The PDK used here is ASAP7 with modified .lib files: the timing, capacitance and power values were changed, while the .lef, .gds and wire RC files are unchanged. All results below are for the modified .lib, and differ from what the original PDK gives.

[config.mk]
export PLATFORM = asap7
export DESIGN_NAME = univ_sreg
export DESIGN_NICKNAME = d
export VERILOG_FILES = /design/src/rtl/univ_sreg_pkg.sv /design/src/rtl/univ_sreg_ctrl.sv /design/src/rtl/univ_sreg.sv
export SDC_FILE = /design/constraint.sdc
export NUM_CORES = 1
export LEC_CHECK = 0
export ABC_AREA = 1
export BUFFER_PORTS_ARGS = -buffer_cell BUFx2_ASAP7_75t_R
export CORE_ASPECT_RATIO = 0.9
export CORE_UTILIZATION = 55
export CORNER = TC
export CTS_CLUSTER_DIAMETER = 20
export DETAILED_ROUTE_END_ITERATION = 6
export GPL_TIMING_DRIVEN = 0
export PLACE_DENSITY_LB_ADDON = 0.12
export SLEW_MARGIN = 5
export SYNTH_ARGS = -nofsm -noshare
export SYNTH_HDL_FRONTEND = slang
export SYNTH_SLANG_ARGS = --single-unit
export TC_NLDM_LIB_FILES = /design/modified/asap7sc7p5t_AO_RVT_TT_nldm_211120.lib /design/modified/asap7sc7p5t_INVBUF_RVT_TT_nldm_220122.lib /design/modified/asap7sc7p5t_OA_RVT_TT_nldm_211120.lib /design/modified/asap7sc7p5t_SIMPLE_RVT_TT_nldm_211120.lib /design/modified/asap7sc7p5t_SEQ_RVT_TT_nldm_220123.lib
[constraint.sdc]
# times in ps, capacitances in fF
create_clock -name clk -period 295 [get_ports clk]
set_input_delay 14.75 -clock clk [delete_from_list [all_inputs] [get_ports clk]]
set_output_delay 14.75 -clock clk [all_outputs]
set_load 1 [all_outputs]
[src/rtl/univ_sreg_pkg.sv]
// Shared encodings for the universal shift register and its burst controller.
// Latency: n/a (types and a helper function only).
// Backpressure: n/a.
//
// mode_e  : per-cycle operation applied to q (hold / shift left / shift right / rotate left).
// state_e : burst controller states.
package univ_sreg_pkg;

    typedef enum logic [1:0] {
        MODE_HOLD = 2'b00,
        MODE_SHL  = 2'b01,
        MODE_SHR  = 2'b10,
        MODE_ROTL = 2'b11
    } mode_e;

    typedef enum logic {
        ST_IDLE  = 1'b0,
        ST_SHIFT = 1'b1
    } state_e;

    // True when the operation moves data out of the MSB end (left shift and rotate).
    function automatic logic mode_exits_msb(mode_e m);
        return (m == MODE_SHL) || (m == MODE_ROTL);
    endfunction

endpackage

[src/rtl/univ_sreg_ctrl.sv]
// Burst controller: FSM, remaining-operation counter, mode latch, busy and done.
// Latency: busy/done are registered; op_vld/eff_mode are combinational for the current edge.
// Backpressure: en low freezes FSM, counter and mode latch; no handshake otherwise.
//
// Ports:
//   clk, rst          : clock, synchronous active-high reset
//   en, sln           : clock enable, active-low synchronous load (aborts a burst)
//   start, nshift     : launch a burst of min(nshift, WIDTH) operations
//   mode              : requested operation (used directly while idle, latched at launch)
//   eff_mode          : operation the datapath should apply this edge
//   op_vld            : the datapath should apply eff_mode this edge (when en && sln)
//   busy, done        : burst active / one-cycle completion pulse
module univ_sreg_ctrl
    import univ_sreg_pkg::*;
#(
    parameter int WIDTH = 8,
    parameter int CNT_W = $clog2(WIDTH + 1)
) (
    input  logic             clk,
    input  logic             rst,
    input  logic             en,
    input  logic             sln,
    input  logic             start,
    input  logic [1:0]       mode,
    input  logic [CNT_W-1:0] nshift,
    output logic [1:0]       eff_mode,
    output logic             op_vld,
    output logic             busy,
    output logic             done
);

    localparam logic [CNT_W-1:0] WIDTH_C = CNT_W'(WIDTH);
    localparam logic [CNT_W-1:0] ONE_C   = CNT_W'(1);

    state_e           state_q, state_d;
    logic [CNT_W-1:0] cnt_q, cnt_d;
    mode_e            mode_lat_q, mode_lat_d;
    logic             done_q, done_d;

    mode_e            mode_in;
    logic [CNT_W-1:0] n_clip;
    logic             zero_start;

    assign mode_in    = mode_e'(mode);
    assign n_clip     = (nshift > WIDTH_C) ? WIDTH_C : nshift;
    assign zero_start = start && (nshift == '0);

    // Idle: free-running register follows the mode input, except a zero-length
    // launch which must leave q untouched. Shift: always apply the latched mode.
    assign op_vld   = (state_q == ST_SHIFT) || !zero_start;
    assign eff_mode = (state_q == ST_SHIFT) ? mode_lat_q : mode_in;
    assign busy     = (state_q == ST_SHIFT);
    assign done     = done_q;

    // cnt_q counts operations still to come after the current one, so the
    // launch edge loads min(nshift,WIDTH)-1 and the edge with cnt_q==1 is last.
    always_comb begin
        state_d    = state_q;
        cnt_d      = cnt_q;
        mode_lat_d = mode_lat_q;
        done_d     = 1'b0;
        if (!en) begin
            // Frozen; done is a completion pulse and never survives a stalled edge.
            done_d = 1'b0;
        end else if (!sln) begin
            state_d = ST_IDLE;
            cnt_d   = '0;
        end else begin
            case (state_q)
                ST_IDLE: begin
                    if (start) begin
                        if (zero_start) begin
                            done_d = 1'b1;
                        end else begin
                            mode_lat_d = mode_in;
                            if (n_clip > ONE_C) begin
                                state_d = ST_SHIFT;
                                cnt_d   = n_clip - ONE_C;
                            end else begin
                                cnt_d  = '0;
                                done_d = 1'b1;
                            end
                        end
                    end
                end
                ST_SHIFT: begin
                    if (cnt_q <= ONE_C) begin
                        state_d = ST_IDLE;
                        cnt_d   = '0;
                        done_d  = 1'b1;
                    end else begin
                        cnt_d = cnt_q - ONE_C;
                    end
                end
                default: begin
                    state_d = ST_IDLE;
                    cnt_d   = '0;
                end
            endcase
        end
    end

    always_ff @(posedge clk) begin
        if (rst) begin
            state_q    <= ST_IDLE;
            cnt_q      <= '0;
            mode_lat_q <= MODE_HOLD;
            done_q     <= 1'b0;
        end else begin
            state_q    <= state_d;
            cnt_q      <= cnt_d;
            mode_lat_q <= mode_lat_d;
            done_q     <= done_d;
        end
    end

endmodule

[src/rtl/univ_sreg.sv]
// Universal shift register (hold/shl/shr/rotl) with counted-burst control.
// Latency: q updates on the edge after inputs are sampled; ser_out/par are combinational from q.
// Backpressure: en low freezes all state; no other flow control.
//
// Ports:
//   clk, rst        : clock, synchronous active-high reset
//   en              : clock enable
//   sln, sd         : active-low synchronous parallel load and its data
//   mode, ser_in    : operation select, serial fill bit
//   start, nshift   : launch a burst of min(nshift, WIDTH) operations
//   q, ser_out      : register contents, bit leaving q under the effective mode
//   busy, done      : burst active / one-cycle completion pulse
//   par             : XOR of q, present only when UNIV_SREG_PARITY_EN is defined
// WIDTH must be at least 2.
module univ_sreg
    import univ_sreg_pkg::*;
#(
    parameter int WIDTH = 8,
    parameter int CNT_W = $clog2(WIDTH + 1)
) (
    input  logic             clk,
    input  logic             rst,
    input  logic             en,
    input  logic             sln,
    input  logic [WIDTH-1:0] sd,
    input  logic [1:0]       mode,
    input  logic             ser_in,
    input  logic             start,
    input  logic [CNT_W-1:0] nshift,
`ifdef UNIV_SREG_PARITY_EN
    output logic             par,
`endif
    output logic [WIDTH-1:0] q,
    output logic             ser_out,
    output logic             busy,
    output logic             done
);

    logic [WIDTH-1:0] q_q, q_d;
    logic [1:0]       eff_mode_raw;
    mode_e            eff_mode;
    logic             op_vld;

    univ_sreg_ctrl #(
        .WIDTH (WIDTH),
        .CNT_W (CNT_W)
    ) u_ctrl (
        .clk      (clk),
        .rst      (rst),
        .en       (en),
        .sln      (sln),
        .start    (start),
        .mode     (mode),
        .nshift   (nshift),
        .eff_mode (eff_mode_raw),
        .op_vld   (op_vld),
        .busy     (busy),
        .done     (done)
    );

    assign eff_mode = mode_e'(eff_mode_raw);

    always_comb begin
        q_d = q_q;
        if (en) begin
            if (!sln) begin
                q_d = sd;
            end else if (op_vld) begin
                case (eff_mode)
                    MODE_SHL:  q_d = {q_q[WIDTH-2:0], ser_in};
                    MODE_SHR:  q_d = {ser_in, q_q[WIDTH-1:1]};
                    MODE_ROTL: q_d = {q_q[WIDTH-2:0], q_q[WIDTH-1]};
                    default:   q_d = q_q;
                endcase
            end
        end
    end

    always_ff @(posedge clk) begin
        if (rst) begin
            q_q <= '0;
        end else begin
            q_q <= q_d;
        end
    end

    always_comb begin
        ser_out = 1'b0;
        if (mode_exits_msb(eff_mode)) begin
            ser_out = q_q[WIDTH-1];
        end else if (eff_mode == MODE_SHR) begin
            ser_out = q_q[0];
        end
    end

    assign q = q_q;

`ifdef UNIV_SREG_PARITY_EN
    assign par = ^q_q;
`endif

endmodule
[asap7_excerpts/config.mk]
# Some lines of asap7/config.mk
# A value set with ?= is a default, which the design's own settings replace.
export DONT_USE_CELLS          = *x1p*_ASAP7* *xp*_ASAP7*
export DONT_USE_CELLS          += SDF* ICG*
export MIN_ROUTING_LAYER       ?= M2
export MIN_CLK_ROUTING_LAYER   ?= M4
export MAX_ROUTING_LAYER       ?= M7
[asap7_excerpts/tech.lef]
# Some lines of asap7/lef/asap7_tech_1x_201209.lef
LAYER M2
  TYPE ROUTING ;
  DIRECTION HORIZONTAL ;
  WIDTH 0.018 ;
  PITCH 0.045 0.036 ;
END M2
LAYER M3
  TYPE ROUTING ;
  DIRECTION VERTICAL ;
  PITCH 0.036 ;
  WIDTH 0.018 ;
END M3
LAYER M4
  TYPE ROUTING ;
  DIRECTION HORIZONTAL ;
  PITCH 0.048 ;
  WIDTH 0.024 ;
END M4
LAYER M5
  TYPE ROUTING ;
  DIRECTION VERTICAL ;
  PITCH 0.048 ;
  WIDTH 0.024 ;
END M5
LAYER M6
  TYPE ROUTING ;
  DIRECTION HORIZONTAL ;
  PITCH 0.064 ;
  WIDTH 0.032 ;
END M6
LAYER M7
  TYPE ROUTING ;
  DIRECTION VERTICAL ;
  PITCH 0.064 ;
  WIDTH 0.032 ;
  TYPE ROUTING ;
  DIRECTION VERTICAL ;
END M7
# Some lines of asap7/lef/asap7sc7p5t_28_R_1x_220121a.lef
SITE asap7sc7p5t
  CLASS CORE ;
  SIZE 0.054 BY 0.270 ;
END asap7sc7p5t
[asap7_excerpts/setRC.tcl]
# Some lines of asap7/setRC.tcl
# kohm/um and fF/um, for estimates until the routed wires are extracted.
set_layer_rc -layer M2 -resistance 4.62311E-02 -capacitance 1.84542E-01
set_layer_rc -layer M3 -resistance 3.63251E-02 -capacitance 1.53955E-01
set_layer_rc -layer M4 -resistance 2.03083E-02 -capacitance 1.89434E-01
set_layer_rc -layer M5 -resistance 1.93005E-02 -capacitance 1.71593E-01
set_layer_rc -layer M6 -resistance 1.18619E-02 -capacitance 1.76146E-01
set_layer_rc -layer M7 -resistance 1.25311E-02 -capacitance 1.47030E-01
set_wire_rc -signal -resistance 3.23151E-02 -capacitance 1.73323E-01
set_wire_rc -clock -resistance 5.13971E-02 -capacitance 1.44549E-01
[asap7_excerpts/modified/cells.lib]
/* modified .lib (not the original values) */
/* An excerpt, not the whole library; the values are the modified ones that the flow read. Cells:
   for some kinds of gate, the type with the most total area after synthesis of the first run. It
   also covers part of the worst setup path after synthesis of the first run. Delay tables are given
   for some arcs of that path, cut to the rows and columns near its slews and loads. Further tables
   are examples, with their first few index points only. Units and nominal conditions, the same in
   each file, are given once. Everything else is left out. */
/* /design/modified/asap7sc7p5t_AO_RVT_TT_nldm_211120.lib (modified) */
library (asap7sc7p5t_AO_RVT_TT_nldm_211120) {
  delay_model : table_lookup;
  capacitive_load_unit (1,ff);
  leakage_power_unit : "1pW";
  time_unit : "1ps";
  voltage_unit : "1V";
  nom_voltage : 0.7;
  lu_table_template (delay_template_7x7_x1) {
    variable_1 : input_net_transition;
    variable_2 : total_output_net_capacitance;
  }
  cell (AOI22x1_ASAP7_75t_R) {
    area : 0.1458;
    leakage_power () {
      value : 372.082;
    }
    pin (Y) {
      direction : output;
      function : "(!A1 * !B1) + (!A1 * !B2) + (!A2 * !B1) + (!A2 * !B2)";
      max_capacitance : 46.08;
      timing () {
        related_pin : "A1";
        timing_sense : negative_unate;
        timing_type : combinational;
        cell_rise (delay_template_7x7_x1) {
          index_1 ("5, 10, 20");
          index_2 ("0.72, 1.44, 2.88");
          values ( \
            "16.3193, 20.2683, 28.0405", \
            "18.4499, 22.3029, 30.0959", \
            "22.9716, 26.852, 34.6899" \
          );
        }
      }
    }
    pin (A1) {
      direction : input;
      capacitance : 1.34977;
      rise_capacitance : 1.34977;
      fall_capacitance : 1.32765;
    }
    pin (A2) {
      direction : input;
      capacitance : 1.51889;
      rise_capacitance : 1.51882;
      fall_capacitance : 1.51889;
    }
    pin (B1) {
      direction : input;
      capacitance : 1.23159;
      rise_capacitance : 1.23159;
      fall_capacitance : 1.23041;
    }
    pin (B2) {
      direction : input;
      capacitance : 1.4129;
      rise_capacitance : 1.39525;
      fall_capacitance : 1.4129;
    }
  }
}
/* /design/modified/asap7sc7p5t_INVBUF_RVT_TT_nldm_220122.lib (modified) */
library (asap7sc7p5t_INVBUF_RVT_TT_nldm_211120) {
  lu_table_template (delay_template_7x7_x1) {
    variable_1 : input_net_transition;
    variable_2 : total_output_net_capacitance;
  }
  cell (BUFx12f_ASAP7_75t_R) {
    area : 0.26244;
    leakage_power () {
      value : 1972.69;
    }
    pin (Y) {
      direction : output;
      function : "A";
      max_capacitance : 368.64;
      timing () {
        related_pin : "A";
        timing_sense : positive_unate;
        timing_type : combinational;
        cell_fall (delay_template_7x7_x1) {
          index_1 ("10, 20, 40, 80, 160");
          index_2 ("11.52, 23.04, 46.08");
          values ( \
            "21.7176, 25.912, 33.3185", \
            "25.4195, 29.5849, 36.9957", \
            "31.8264, 36.1069, 43.5913", \
            "40.6967, 45.1697, 52.8622", \
            "52.81, 57.7021, 65.6353" \
          );
        }
      }
    }
    pin (A) {
      direction : input;
      capacitance : 2.31945;
      rise_capacitance : 2.31945;
      fall_capacitance : 2.318;
    }
  }
  cell (INVx1_ASAP7_75t_R) {
    area : 0.04374;
    leakage_power () {
      value : 79.2961;
    }
    pin (Y) {
      direction : output;
      function : "!A";
      max_capacitance : 46.08;
      timing () {
        related_pin : "A";
        timing_sense : negative_unate;
        timing_type : combinational;
        cell_rise (delay_template_7x7_x1) {
          index_1 ("5, 10, 20");
          index_2 ("0.72, 1.44, 2.88");
          values ( \
            "6.00922, 8.56189, 13.5507", \
            "7.56844, 10.1058, 15.0622", \
            "10.0861, 13.2837, 18.4132" \
          );
        }
      }
    }
    pin (A) {
      direction : input;
      capacitance : 0.576533;
      rise_capacitance : 0.576533;
      fall_capacitance : 0.576272;
    }
  }
}
/* /design/modified/asap7sc7p5t_OA_RVT_TT_nldm_211120.lib (modified) */
library (asap7sc7p5t_OA_RVT_TT_nldm_211120) {
  lu_table_template (delay_template_7x7_x1) {
    variable_1 : input_net_transition;
    variable_2 : total_output_net_capacitance;
  }
  power_lut_template (power_template_7x7_x1) {
    variable_1 : input_transition_time;
    variable_2 : total_output_net_capacitance;
  }
  cell (OAI21x1_ASAP7_75t_R) {
    area : 0.11664;
    leakage_power () {
      value : 187.714;
    }
    pin (Y) {
      direction : output;
      function : "(!A1 * !A2) + (!B)";
      max_capacitance : 46.08;
      timing () {
        related_pin : "A1";
        timing_sense : negative_unate;
        timing_type : combinational;
        cell_rise (delay_template_7x7_x1) {
          index_1 ("5, 10, 20");
          index_2 ("0.72, 1.44");
          values ( \
            "12.6046, 16.0813", \
            "14.4553, 17.9669", \
            "18.2941, 21.9881" \
          );
        }
      }
      internal_power () {
        related_pin : "B";
        when : "(!A1 * A2)";
        rise_power (power_template_7x7_x1) {
          index_1 ("5, 10, 20");
          index_2 ("0.72, 1.44, 2.88");
          values ( \
            "0.20741, 0.209637, 0.213217", \
            "0.201368, 0.205403, 0.206869", \
            "0.198743, 0.199922, 0.204573" \
          );
        }
      }
    }
    pin (A1) {
      direction : input;
      capacitance : 1.44612;
      rise_capacitance : 1.44612;
      fall_capacitance : 1.42617;
    }
    pin (A2) {
      direction : input;
      capacitance : 1.23825;
      rise_capacitance : 1.23825;
      fall_capacitance : 1.23815;
    }
    pin (B) {
      direction : input;
      capacitance : 1.6259;
      rise_capacitance : 1.62312;
      fall_capacitance : 1.6259;
    }
  }
}
/* /design/modified/asap7sc7p5t_SIMPLE_RVT_TT_nldm_211120.lib (modified) */
library (asap7sc7p5t_SIMPLE_RVT_TT_nldm_211120) {
  lu_table_template (delay_template_7x7_x1) {
    variable_1 : input_net_transition;
    variable_2 : total_output_net_capacitance;
  }
  power_lut_template (power_template_7x7_x1) {
    variable_1 : input_transition_time;
    variable_2 : total_output_net_capacitance;
  }
  cell (AND2x2_ASAP7_75t_R) {
    area : 0.08748;
    leakage_power () {
      value : 275.606;
    }
    pin (Y) {
      direction : output;
      function : "(A * B)";
      max_capacitance : 92.16;
      timing () {
        related_pin : "A";
        timing_sense : positive_unate;
        timing_type : combinational;
        cell_rise (delay_template_7x7_x1) {
          index_1 ("5, 10");
          index_2 ("1.44, 2.88");
          values ( \
            "19.033, 22.5426", \
            "20.2194, 23.7184" \
          );
        }
      }
    }
    pin (A) {
      direction : input;
      capacitance : 0.512326;
      rise_capacitance : 0.512326;
      fall_capacitance : 0.498309;
    }
    pin (B) {
      direction : input;
      capacitance : 0.557901;
      rise_capacitance : 0.557586;
      fall_capacitance : 0.557901;
    }
  }
  cell (NOR2x1_ASAP7_75t_R) {
    area : 0.08748;
    pin (Y) {
      direction : output;
      function : "(!A * !B)";
      max_capacitance : 46.08;
      timing () {
        related_pin : "B";
        timing_sense : negative_unate;
        timing_type : combinational;
        cell_rise (delay_template_7x7_x1) {
          index_1 ("5, 10, 20, 40");
          index_2 ("0.72, 1.44");
          values ( \
            "7.39794, 10.0466", \
            "8.74211, 11.4565", \
            "11.0501, 14.2427", \
            "14.108, 18.3725" \
          );
        }
        cell_fall (delay_template_7x7_x1) {
          index_1 ("40, 80");
          index_2 ("1.44, 2.88");
          values ( \
            "17.617, 23.5839", \
            "23.3645, 31.594" \
          );
        }
      }
    }
    pin (A) {
      direction : input;
      capacitance : 1.35184;
      rise_capacitance : 1.30105;
      fall_capacitance : 1.35184;
    }
    pin (B) {
      direction : input;
      capacitance : 1.37319;
      rise_capacitance : 1.37319;
      fall_capacitance : 1.36986;
    }
  }
  cell (NOR2x2_ASAP7_75t_R) {
    area : 0.1458;
    pin (Y) {
      direction : output;
      function : "(!A * !B)";
      max_capacitance : 92.16;
      timing () {
        related_pin : "A";
        timing_sense : negative_unate;
        timing_type : combinational;
        cell_fall (delay_template_7x7_x1) {
          index_1 ("20, 40, 80");
          index_2 ("1.44, 2.88, 5.76");
          values ( \
            "12.2279, 14.7834, 19.1389", \
            "16.2477, 19.7193, 25.1944", \
            "21.8556, 26.3368, 33.9622" \
          );
        }
      }
    }
    pin (A) {
      direction : input;
      capacitance : 2.60657;
      rise_capacitance : 2.51456;
      fall_capacitance : 2.60657;
    }
    pin (B) {
      direction : input;
      capacitance : 2.76862;
      rise_capacitance : 2.76862;
      fall_capacitance : 2.75875;
    }
  }
  cell (NOR3x1_ASAP7_75t_R) {
    area : 0.16038;
    leakage_power () {
      value : 154.582;
    }
    pin (Y) {
      direction : output;
      function : "(!A * !B * !C)";
      max_capacitance : 46.08;
      timing () {
        related_pin : "C";
        timing_sense : negative_unate;
        timing_type : combinational;
        cell_fall (delay_template_7x7_x1) {
          index_1 ("20, 40");
          index_2 ("0.72, 1.44, 2.88");
          values ( \
            "15.1758, 17.5303, 21.9632", \
            "20.456, 23.3462, 28.3927" \
          );
        }
      }
      internal_power () {
        related_pin : "C";
        rise_power (power_template_7x7_x1) {
          index_1 ("5, 10");
          index_2 ("0.72, 1.44");
          values ( \
            "0.369534, 0.370064", \
            "0.367666, 0.368948" \
          );
        }
      }
    }
    pin (A) {
      direction : input;
      capacitance : 1.77638;
      rise_capacitance : 1.77638;
      fall_capacitance : 1.77223;
    }
    pin (B) {
      direction : input;
      capacitance : 1.72558;
      rise_capacitance : 1.65641;
      fall_capacitance : 1.72558;
    }
    pin (C) {
      direction : input;
      capacitance : 1.66752;
      rise_capacitance : 1.59104;
      fall_capacitance : 1.66752;
    }
  }
  cell (OR3x1_ASAP7_75t_R) {
    area : 0.08748;
    leakage_power () {
      value : 156.083;
    }
    pin (Y) {
      direction : output;
      function : "(A) + (B) + (C)";
      max_capacitance : 46.08;
      timing () {
        related_pin : "A";
        timing_sense : positive_unate;
        timing_type : combinational;
        cell_rise (delay_template_7x7_x1) {
          index_1 ("5, 10, 20");
          index_2 ("0.72, 1.44");
          values ( \
            "12.3734, 15.2195", \
            "13.9318, 16.7725", \
            "16.6055, 19.4531" \
          );
        }
      }
    }
    pin (A) {
      direction : input;
      capacitance : 0.692066;
      rise_capacitance : 0.692066;
      fall_capacitance : 0.689612;
    }
    pin (B) {
      direction : input;
      capacitance : 0.647083;
      rise_capacitance : 0.633839;
      fall_capacitance : 0.647083;
    }
    pin (C) {
      direction : input;
      capacitance : 0.647417;
      rise_capacitance : 0.632938;
      fall_capacitance : 0.647417;
    }
  }
  cell (XOR2x2_ASAP7_75t_R) {
    area : 0.16038;
    leakage_power () {
      value : 303.905;
    }
    pin (Y) {
      direction : output;
      function : "(A * !B) + (!A * B)";
      max_capacitance : 92.16;
      timing () {
        related_pin : "A";
        timing_sense : positive_unate;
        timing_type : combinational;
        when : "!B";
        cell_rise (delay_template_7x7_x1) {
          index_1 ("5, 10");
          index_2 ("1.44, 2.88");
          values ( \
            "21.5015, 25.1481", \
            "22.6275, 26.2716" \
          );
        }
      }
    }
    pin (A) {
      direction : input;
      capacitance : 0.884004;
      rise_capacitance : 0.805581;
      fall_capacitance : 0.884004;
    }
    pin (B) {
      direction : input;
      capacitance : 0.93315;
      rise_capacitance : 0.93315;
      fall_capacitance : 0.925764;
    }
  }
}
/* /design/modified/asap7sc7p5t_SEQ_RVT_TT_nldm_220123.lib (modified) */
library (asap7sc7p5t_SEQ_RVT_TT_nldm_220123) {
  lu_table_template (delay_template_7x7) {
    variable_1 : input_net_transition;
    variable_2 : total_output_net_capacitance;
  }
  power_lut_template (passive_power_template_7x1) {
    variable_1 : input_transition_time;
  }
  cell (DFFHQNx1_ASAP7_75t_R) {
    area : 0.2916;
    leakage_power () {
      value : 507.719;
    }
    pin (QN) {
      direction : output;
      function : "IQN";
      max_capacitance : 46.08;
      timing () {
        related_pin : "CLK";
        timing_sense : non_unate;
        timing_type : rising_edge;
        cell_fall (delay_template_7x7) {
          index_1 ("5, 10");
          index_2 ("1.44, 2.88, 5.76");
          values ( \
            "56.1983, 65.4288, 79.222", \
            "58.1268, 67.3582, 81.1519" \
          );
        }
      }
    }
    pin (CLK) {
      direction : input;
      capacitance : 0.455747;
      rise_capacitance : 0.455488;
      fall_capacitance : 0.455747;
      internal_power () {
        when : "(!D * !QN)";
        fall_power (passive_power_template_7x1) {
          index_1 ("5, 10, 20");
          values ( \
            "0.395948, 0.393579, 0.389509" \
          );
        }
      }
    }
    pin (D) {
      direction : input;
      capacitance : 0.536469;
      rise_capacitance : 0.536469;
      fall_capacitance : 0.533478;
    }
    ff (IQN,IQNN) {
      clocked_on : "CLK";
      next_state : "!D";
    }
  }
}
(results with the modified .lib)
Use of the excerpt's cells after synthesis of the first run
{ "synth_cells_by_type": {"columns": ["cell", "n", "area_um2"], "rows": [
  ["DFFHQNx1", 16, 4.666],
  ["NOR3x1", 23, 3.689],
  ["NOR2x1", 35, 3.062],
  ["OAI21x1", 15, 1.750],
  ["INVx1", 33, 1.443],
  ["AND2x2", 14, 1.225],
  ["NOR2x2", 4, 0.583],
  ["BUFx12f", 2, 0.525],
  ["OR3x1", 4, 0.350],
  ["AOI22x1", 2, 0.292],
  ["XOR2x2", 1, 0.160],
  ["other types (12)", 32, 3.295],
  ["all cells", 181, 21.039]
]} }

Slew, load and delay along the worst setup path after synthesis of the first run
No wires, ideal clock.
{ "synth_launch": {"path_type": "reg-to-reg", "launch_clk_at_ps": 0.0} }
{ "synth_path_arcs": {"columns": ["cell", "arc", "edge_in_out", "input_slew_ps", "load_fF", "cell_delay_ps"], "rows": [
  ["DFFHQNx1", "CLK to QN", "rise to fall", 0.0, 3.96, 68.7],
  ["BUFx12f", "A to Y", "fall to fall", 46.4, 12.52, 33.6],
  ["NOR2x1", "A to Y", "fall to rise", 15.0, 2.51, 17.6],
  ["NOR2x2", "A to Y", "rise to fall", 27.6, 2.89, 16.7],
  ["BUFx12f", "A to Y", "fall to fall", 17.3, 17.30, 26.5],
  ["NOR2x2", "A to Y", "fall to rise", 16.9, 10.19, 27.1],
  ["NOR2x1", "B to Y", "rise to fall", 51.0, 1.77, 20.7],
  ["NOR3x1", "A to Y", "fall to rise", 22.5, 1.59, 15.8],
  ["NOR3x1", "C to Y", "rise to fall", 23.1, 1.37, 18.2],
  ["NOR2x1", "B to Y", "fall to rise", 19.6, 0.54, 10.1]
]} }
{ "synth_path_end": {"arrival_ps": 255.1, "required_ps": 272.5, "setup_slack_ps": 17.4} }

(results with the modified .lib)
==> impl_metrics.tcl, run 1 <==
set metrics [dict create \
    cts_max_level 1 \
    period_needed_ps 299 \
    grt_pass1_wl_um 621 \
    placement_rows 21 \
    clock_sinks 16 \
    synth_warnings 1 \
    place_congestion 0.508 \
    final_nets 246 \
    first_global_vias 1548 \
    ant_nets 0 \
    wirelength_um 370 \
    total_power_uw 156 \
    worstHoldPathType "in -> reg" \
    cap_violations 0 \
    drt-pass1-iter-count 2 \
    worstPathBufferInverterCount 3 \
    worst_path_largest_cell_delay_ps 75 \
    peakVddDrop_mv 2.48 \
    die_h_um 7.87 \
    initial_core_util 0.573 \
    finalWorstSetupSlack_ps -4.19 \
    clk-insertion-delay-late_ps 48 \
    io_buffers 28 \
    cts.path.max_buffers 2 \
    critPathKind "reg -> reg" \
    syn_area_um2 21.0 \
    critPathCaptureType "register" \
    slew_headroom 0.702 \
    chipWidth_um 8.52 \
    setup_tns_ps -5.65 \
    cts_buffers 3 \
    post_drt_wl_per_cell_um 1.39 \
    synth_top_cell_by_area "DFFHQNx1_ASAP7_75t_R" \
    synth_nets 201 \
    crit_family "simple AND/OR/NAND/NOR gates" \
    cell_internal_power_uw 81.4 \
    grt_setup_unrepaired "true" \
    num_io_pins 31 \
    critical_path_most_common_cell "NOR2x1_ASAP7_75t_R" \
    floorplan.die_area_um2 67.0 \
    via_count 1541 \
    layout-area-overhead-vs-synth_pct 23.9 \
    syn_inst 181 \
    drc 0 \
    finalSetupViolCount 2 \
    hold_viol_final 0 \
    final_period_util 1.01 \
    cp.required_ps 333 \
    seq_power_share 0.323 \
    timing.hold.ws_ps 1.30 \
    clock-root-buffer "BUFx2_ASAP7_75t_R" \
    critical_path_arrival_ps 337 \
    syn_area_per_cell_um2 0.116 \
    static-leakage-power_uw 0.0419 \
    fp.coreArea_um2 36.7 \
    clock_network_fraction_of_design_power 0.223 \
    top_usage_layer "M2" \
    clock-skew-final_ps 3.92 \
    hold_depth 4 \
    rr_worst_depth 10 \
    violations "negative setup slack" \
    path_clk_slew_ps 33 \
    grt_util_m4 0.0296 \
    netlist.area_leader.share 0.222 \
    gr-total-overflow 0 \
    grt_use_total 0.0731 \
    yosys_register_bits 16 \
    dp.final_hpwl_um 288 \
    share_of_layout_cells_above_drive_strength_1 0.387 \
    dr.first_iter.drc_count 8 \
    combPwrFrac 0.454 \
    tritoncts "built" \
    synth_sequential_area_ratio 0.222 \
    critical_path.startpoint_type "register" \
    antenna-diode-count 0 \
    synth.lib_cells_used.distinct 23 \
    swShare 0.479 \
    detail_route.vias_per_cell 5.77 \
    actual_slew_at_the_worst_max_slew_pin_ps 95.3 \
    chain_of_cells_forming_the_critical_path "BUFx12 > BUFx12f > NOR2x2 > NOR2x2 > BUFx3 > NOR3x1 > NOR3x1 > NOR2x1 > NOR2x1 > NOR2x1" \
    cp.depth 10 \
    grtUsagem3 0.152 \
    power_density_nw_per_um2 6000 \
    fmaxAchievable_ghz 3.34 \
    total_switching_power_uw 74.9 \
    largest_net_degree_at_the_start_of_global_routing 11 \
    outcome "complete, but fails checks" \
    critical-path-slowest-cell "DFFHQNx1_ASAP7_75t_R" \
    critical_path_peak_fanout 8 \
    final_max_slew_viol_count 0 \
    grt_util_m2 0.158 \
    synth_top_cells_by_area "DFFHQNx1_ASAP7_75t_R (22%), NOR3x1_ASAP7_75t_R (18%), NOR2x1_ASAP7_75t_R (15%)" \
]
-- metal layers --
layer	wire length (um)	vias to the layer above
M7	0	-
M6	0	0
M5	13	0
M4	27	19
M3	178	72
M2	151	793
M1	-	657
-- power groups by stage --
| stage | Sequential, uW | Combinational, uW | Clock [uW] |
|---|---|---|---|
| after global placement | 52.4 | 66.6 | 0 |
| after floorplan | 52.2 | 56.1 | 0 |
| after CTS | 50.5 | 71.0 | 35.4 |
| after global routing | 50.8 | 74.2 | 37.6 |
| after detailed placement | 52.5 | 67.4 | 0 |
| final | 50.6 | 70.9 | 34.8 |
-- cells by family after synthesis --
logic type	Yosys count	synth area share
DFF	16	0.222
AOI/OAI and AO/OA	28	0.151
and+or+nand+nor	94	0.499
xor gates and xnor gates	1	0.00762
buffers and inverters	42	0.121
-- Yosys cell counts, drive strengths merged --
cell type,count
AO21,1
INV,35
NOR2,39
AOI21,2
NOR3,24
OA21,8
DFFHQN,16
AND4,1
OAI21,15
XOR2,1
AND2,16
AOI22,2
BUF,7
AND3,10
OR3,4
-- final timing paths --
path                   start              end  slack (ps)
max reg2reg      u_ctrl.busy             q[0]          -4
min                    sd[4]             q[4]           1
min reg2reg  u_ctrl.cnt_q[3]  u_ctrl.cnt_q[3]          80
max              u_ctrl.busy             q[0]          -4
-- worst register-to-register path: stages, from the launching register on --
cell,delay (ps)
DFFHQNx1_ASAP7_75t_R,75
BUFx12_ASAP7_75t_R,40
BUFx12f_ASAP7_75t_R,21
NOR2x2_ASAP7_75t_R,13
NOR2x2_ASAP7_75t_R,15
BUFx3_ASAP7_75t_R,40
NOR3x1_ASAP7_75t_R,25
NOR3x1_ASAP7_75t_R,20
NOR2x1_ASAP7_75t_R,16
NOR2x1_ASAP7_75t_R,14
NOR2x1_ASAP7_75t_R,12
-- sequential cells by signal, summed over array words and instances (netlist names) --
register           count
u_ctrl.busy            1
q                      8
u_ctrl.done            1
u_ctrl.cnt_q           4
u_ctrl.mode_lat_q      2
-- stage by stage --
| step | cells | utilization | worst slack [ps] | cell area, um^2 |
|---|---|---|---|---|
| after floorplan | 181 | - | 17.4 | 21.0 |
| after global placement | 251 | 0.662 | 4.40 | 24.3 |
| after detailed placement | 251 | 0.662 | 2.52 | 24.3 |
| after CTS | 266 | 0.705 | -9.39 | 25.9 |
| after global routing | 267 | 0.710 | -13.2 | 26.1 |
| final | 267 | 0.710 | -4.19 | 26.1 |
-- cell usage in the layout, fill, tap and decap left out --
| cell type | Yosys | layout |
|---|---|---|
| INVx5_ASAP7_75t_R | 1 | 1 |
| BUFx4f_ASAP7_75t_R | 0 | 1 |
| AOI21x1_ASAP7_75t_R | 2 | 2 |
| BUFx3_ASAP7_75t_R | 2 | 6 |
| INVx2_ASAP7_75t_R | 0 | 1 |
| BUFx8_ASAP7_75t_R | 0 | 1 |
| INVx1_ASAP7_75t_R | 33 | 32 |
| NOR3x1_ASAP7_75t_R | 23 | 23 |
| BUFx12_ASAP7_75t_R | 0 | 1 |
| AND2x2_ASAP7_75t_R | 14 | 13 |
| XOR2x2_ASAP7_75t_R | 1 | 1 |
| BUFx6f_ASAP7_75t_R | 0 | 4 |
| AND3x2_ASAP7_75t_R | 1 | 1 |
| NOR2x2_ASAP7_75t_R | 4 | 5 |
| AND4x2_ASAP7_75t_R | 1 | 1 |
| AO21x1_ASAP7_75t_R | 1 | 1 |
| OA21x2_ASAP7_75t_R | 8 | 8 |
| BUFx2_ASAP7_75t_R | 3 | 37 |
| NOR3x2_ASAP7_75t_R | 1 | 1 |
| INVx3_ASAP7_75t_R | 1 | 1 |
| NOR2x1_ASAP7_75t_R | 35 | 34 |
| AND2x4_ASAP7_75t_R | 2 | 3 |
| OAI21x1_ASAP7_75t_R | 15 | 15 |
| AND3x1_ASAP7_75t_R | 9 | 9 |
| OR3x1_ASAP7_75t_R | 4 | 4 |
| BUFx12f_ASAP7_75t_R | 2 | 1 |
| AOI22x1_ASAP7_75t_R | 2 | 2 |
| DFFHQNx1_ASAP7_75t_R | 16 | 16 |
-- area by class of cell --
| type | instances | area (um^2) |
|---|---|---|
| Timing Repair Buffer | 41 | 3.51 |
| Buffer | 6 | 0.685 |
| Sequential cell | 16 | 4.67 |
| Multi-Input combinational cell | 123 | 14.0 |
| Inverter | 35 | 1.63 |
| Clock buffer | 4 | 0.394 |
| Fill cell | 209 | 10.7 |
| Tap cell | 42 | 1.22 |
-- what timing repair did --
item | CTS | global route
resized for setup | 3 | 5
setup endpoints to repair | 1 | 12
setup buffers | 8 | 1
hold buffers | 3 | 1
pin swaps | 2 | 3
endpoints found under the hold margin | 3 | 1
(Power assumes the default switching activity.)
==> run 2, diff against run 1 <==
--- a/config.mk
+++ b/config.mk
@@ -8,7 +8,7 @@
 export ABC_AREA = 1
 export BUFFER_PORTS_ARGS = -buffer_cell BUFx2_ASAP7_75t_R
 export CORE_ASPECT_RATIO = 0.9
-export CORE_UTILIZATION = 55
+export CORE_UTILIZATION = 56
 export CORNER = TC
 export CTS_CLUSTER_DIAMETER = 20
 export DETAILED_ROUTE_END_ITERATION = 6
(results with the modified .lib)
==> run 2 against run 1 <==
The flow now finishes without violations. Via count rose by 0.97%. Sequential share of layout area decreased by 0.15 points. Clock skew increased by 0.41 ps. Register-to-register slack better by 13 ps. Worst setup slack improved by 6.7 ps. First-iteration DRC count increased to 2.5 times the previous value. Cell count is 0.75% higher. Design area is 0.84% higher. Core utilization is 1.2 points higher. Hold slack worse by 0.24 ps. Critical path type is now reg -> out.
==> impl_metrics.tcl, run 2 (synthesis gave the netlist of run 1 again) <==
set metrics [dict create \
    outcome "completed" \
    final-instance-count-excl-fill 269 \
    detail_route.vias_per_cell 5.78 \
    hold_depth 4 \
    critical-path-slowest-cell "DFFHQNx1_ASAP7_75t_R" \
    path_clk_slew_ps 33 \
    place_congestion 0.500 \
    cap_violations 0 \
    final_period_util 0.992 \
    clock_sinks 16 \
    fmaxAchievable_ghz 3.42 \
    nFillCells 192 \
    critical_path_most_common_cell "NOR2x2_ASAP7_75t_R" \
    initial_core_util 0.577 \
    slew_headroom 0.717 \
    cts.path.max_buffers 2 \
    mostFrequentLayoutCells "BUFx2_ASAP7_75t_R (37), NOR2x1_ASAP7_75t_R (34), INVx1_ASAP7_75t_R (32)" \
    critPathKind "reg -> out" \
    post_drt_wl_per_cell_um 1.38 \
    finalSetupViolCount 0 \
    multi_input_combinational_cell_area_um2 14.0 \
    grt_setup_unrepaired "true" \
    worst_path_largest_cell_delay_ps 70 \
    hold_viol_final 0 \
    grt_pass1_wl_um 640 \
    grt_use_total 0.0769 \
    cp.required_ps 280 \
    chipWidth_um 8.46 \
    via_count 1556 \
    clock-root-buffer "BUFx2_ASAP7_75t_R" \
    placement_rows 21 \
    chain_of_cells_forming_the_critical_path "BUFx12 > BUFx12f > NOR2x2 > NOR2x2 > NOR2x2 > INVx2 > OA21x2 > INVx1 > BUFx3" \
    io_buffers 28 \
    dp.final_hpwl_um 293 \
    gr-total-overflow 0 \
    setup_tns_ps 0 \
    antenna-diode-count 0 \
    largest_register_ffs 8 \
    ant_nets 0 \
    power_density_nw_per_um2 5980 \
    register_area_um2 4.67 \
    cts_max_level 1 \
    peakVddDrop_mv 1.99 \
    final_nets 248 \
    mostFrequentLayoutCell "BUFx2_ASAP7_75t_R" \
    final_core_utilization 0.721 \
    die_h_um 7.81 \
    floorplan.die_area_um2 66.1 \
    period_needed_ps 293 \
    critical_path_peak_fanout 5 \
    largest_net_degree_at_the_start_of_global_routing 11 \
    finalWorstSetupSlack_ps 2.48 \
    wirelength_um 372 \
    tritoncts "built" \
    clk-insertion-delay-late_ps 48 \
    critical_path.startpoint_type "register" \
    dr.first_iter.drc_count 20 \
    actual_slew_at_the_worst_max_slew_pin_ps 90.6 \
    critical_path_arrival_ps 278 \
    drt-pass1-iter-count 3 \
    cts_buffers 3 \
    final_max_slew_viol_count 0 \
    drc 0 \
    worstHoldPathType "in -> reg" \
    rr_worst_depth 10 \
    num_io_pins 31 \
    fp.coreArea_um2 36.4 \
    critPathCaptureType "primary output" \
    first_global_vias 1519 \
    place_inst 251 \
    share_of_layout_cells_above_drive_strength_1 0.396 \
    clock-skew-final_ps 4.33 \
    static-leakage-power_uw 0.0424 \
    layout-area-overhead-vs-synth_pct 24.9 \
    post-place-ws_ps 3.22 \
]
[run 2: per-layer routing]
metal	routed length, um	GRT usage	up-vias
M1	-	-	661
M2	146	0.167	802
M3	175	0.157	74
M4	35	0.0335	19
M5	15	0.0177	0
M6	0	0	0
M7	0	0	-
[run 2: path summary, 6_finish.rpt]
check,startpoint,to,slack (ps)
hold / removal,sd[6],q[6],1
setup / recovery,u_ctrl.busy,ser_out,2
setup reg to reg,u_ctrl.busy,q[0],9
hold reg to reg,u_ctrl.cnt_q[3],u_ctrl.cnt_q[3],80
[run 2: area by class of cell]
type / instances / area share
Sequential cell: 16 / 0.177
Multi-Input combinational cell: 123 / 0.531
Tap cell: 42 / 0.0466
Timing Repair Buffer: 43 / 0.137
Inverter: 35 / 0.0621
Clock buffer: 4 / 0.0150
Buffer: 6 / 0.0305
[run 2: what timing repair did]
| item | in CTS | in global routing |
|---|---|---|
| resized for setup | 1 | 6 |
| setup buffers | 10 | 1 |
| setup endpoints to repair | 1 | 5 |
| hold buffers | 2 | 2 |
| endpoints found under the hold margin | 2 | 2 |
| pin swaps | 2 | 3 |
[run 2: metrics by stage]
step                      instance area [um^2]  hold WS [ps]  total power [uW]
after floorplan                           21.0          24.5               108
after global placement                    24.3          53.0               119
after detailed placement                  24.3          53.1               120
after CTS                                 25.9          1.58               157
after global routing                      26.3         0.743               163
final                                     26.3          1.06               157
[run 2: critical path: cells and delay by family (launching register included)]
family	cells	cell delay, ps
AO/OA/AOI/OAI	1	27
buffers and inverters	5	89
AND/OR/NAND/NOR	3	41
flip-flops	1	70
[run 2: report_power, final]
| part | leakage, uW | internal (uW) | switching (uW) |
|---|---|---|---|
| registers | 0.00794 | 47.8 | 2.82 |
| clock network | 0.00107 | 13.1 | 21.7 |
| logic | 0.0334 | 21.1 | 50.6 |
| total | 0.0424 | 82.0 | 75.1 |
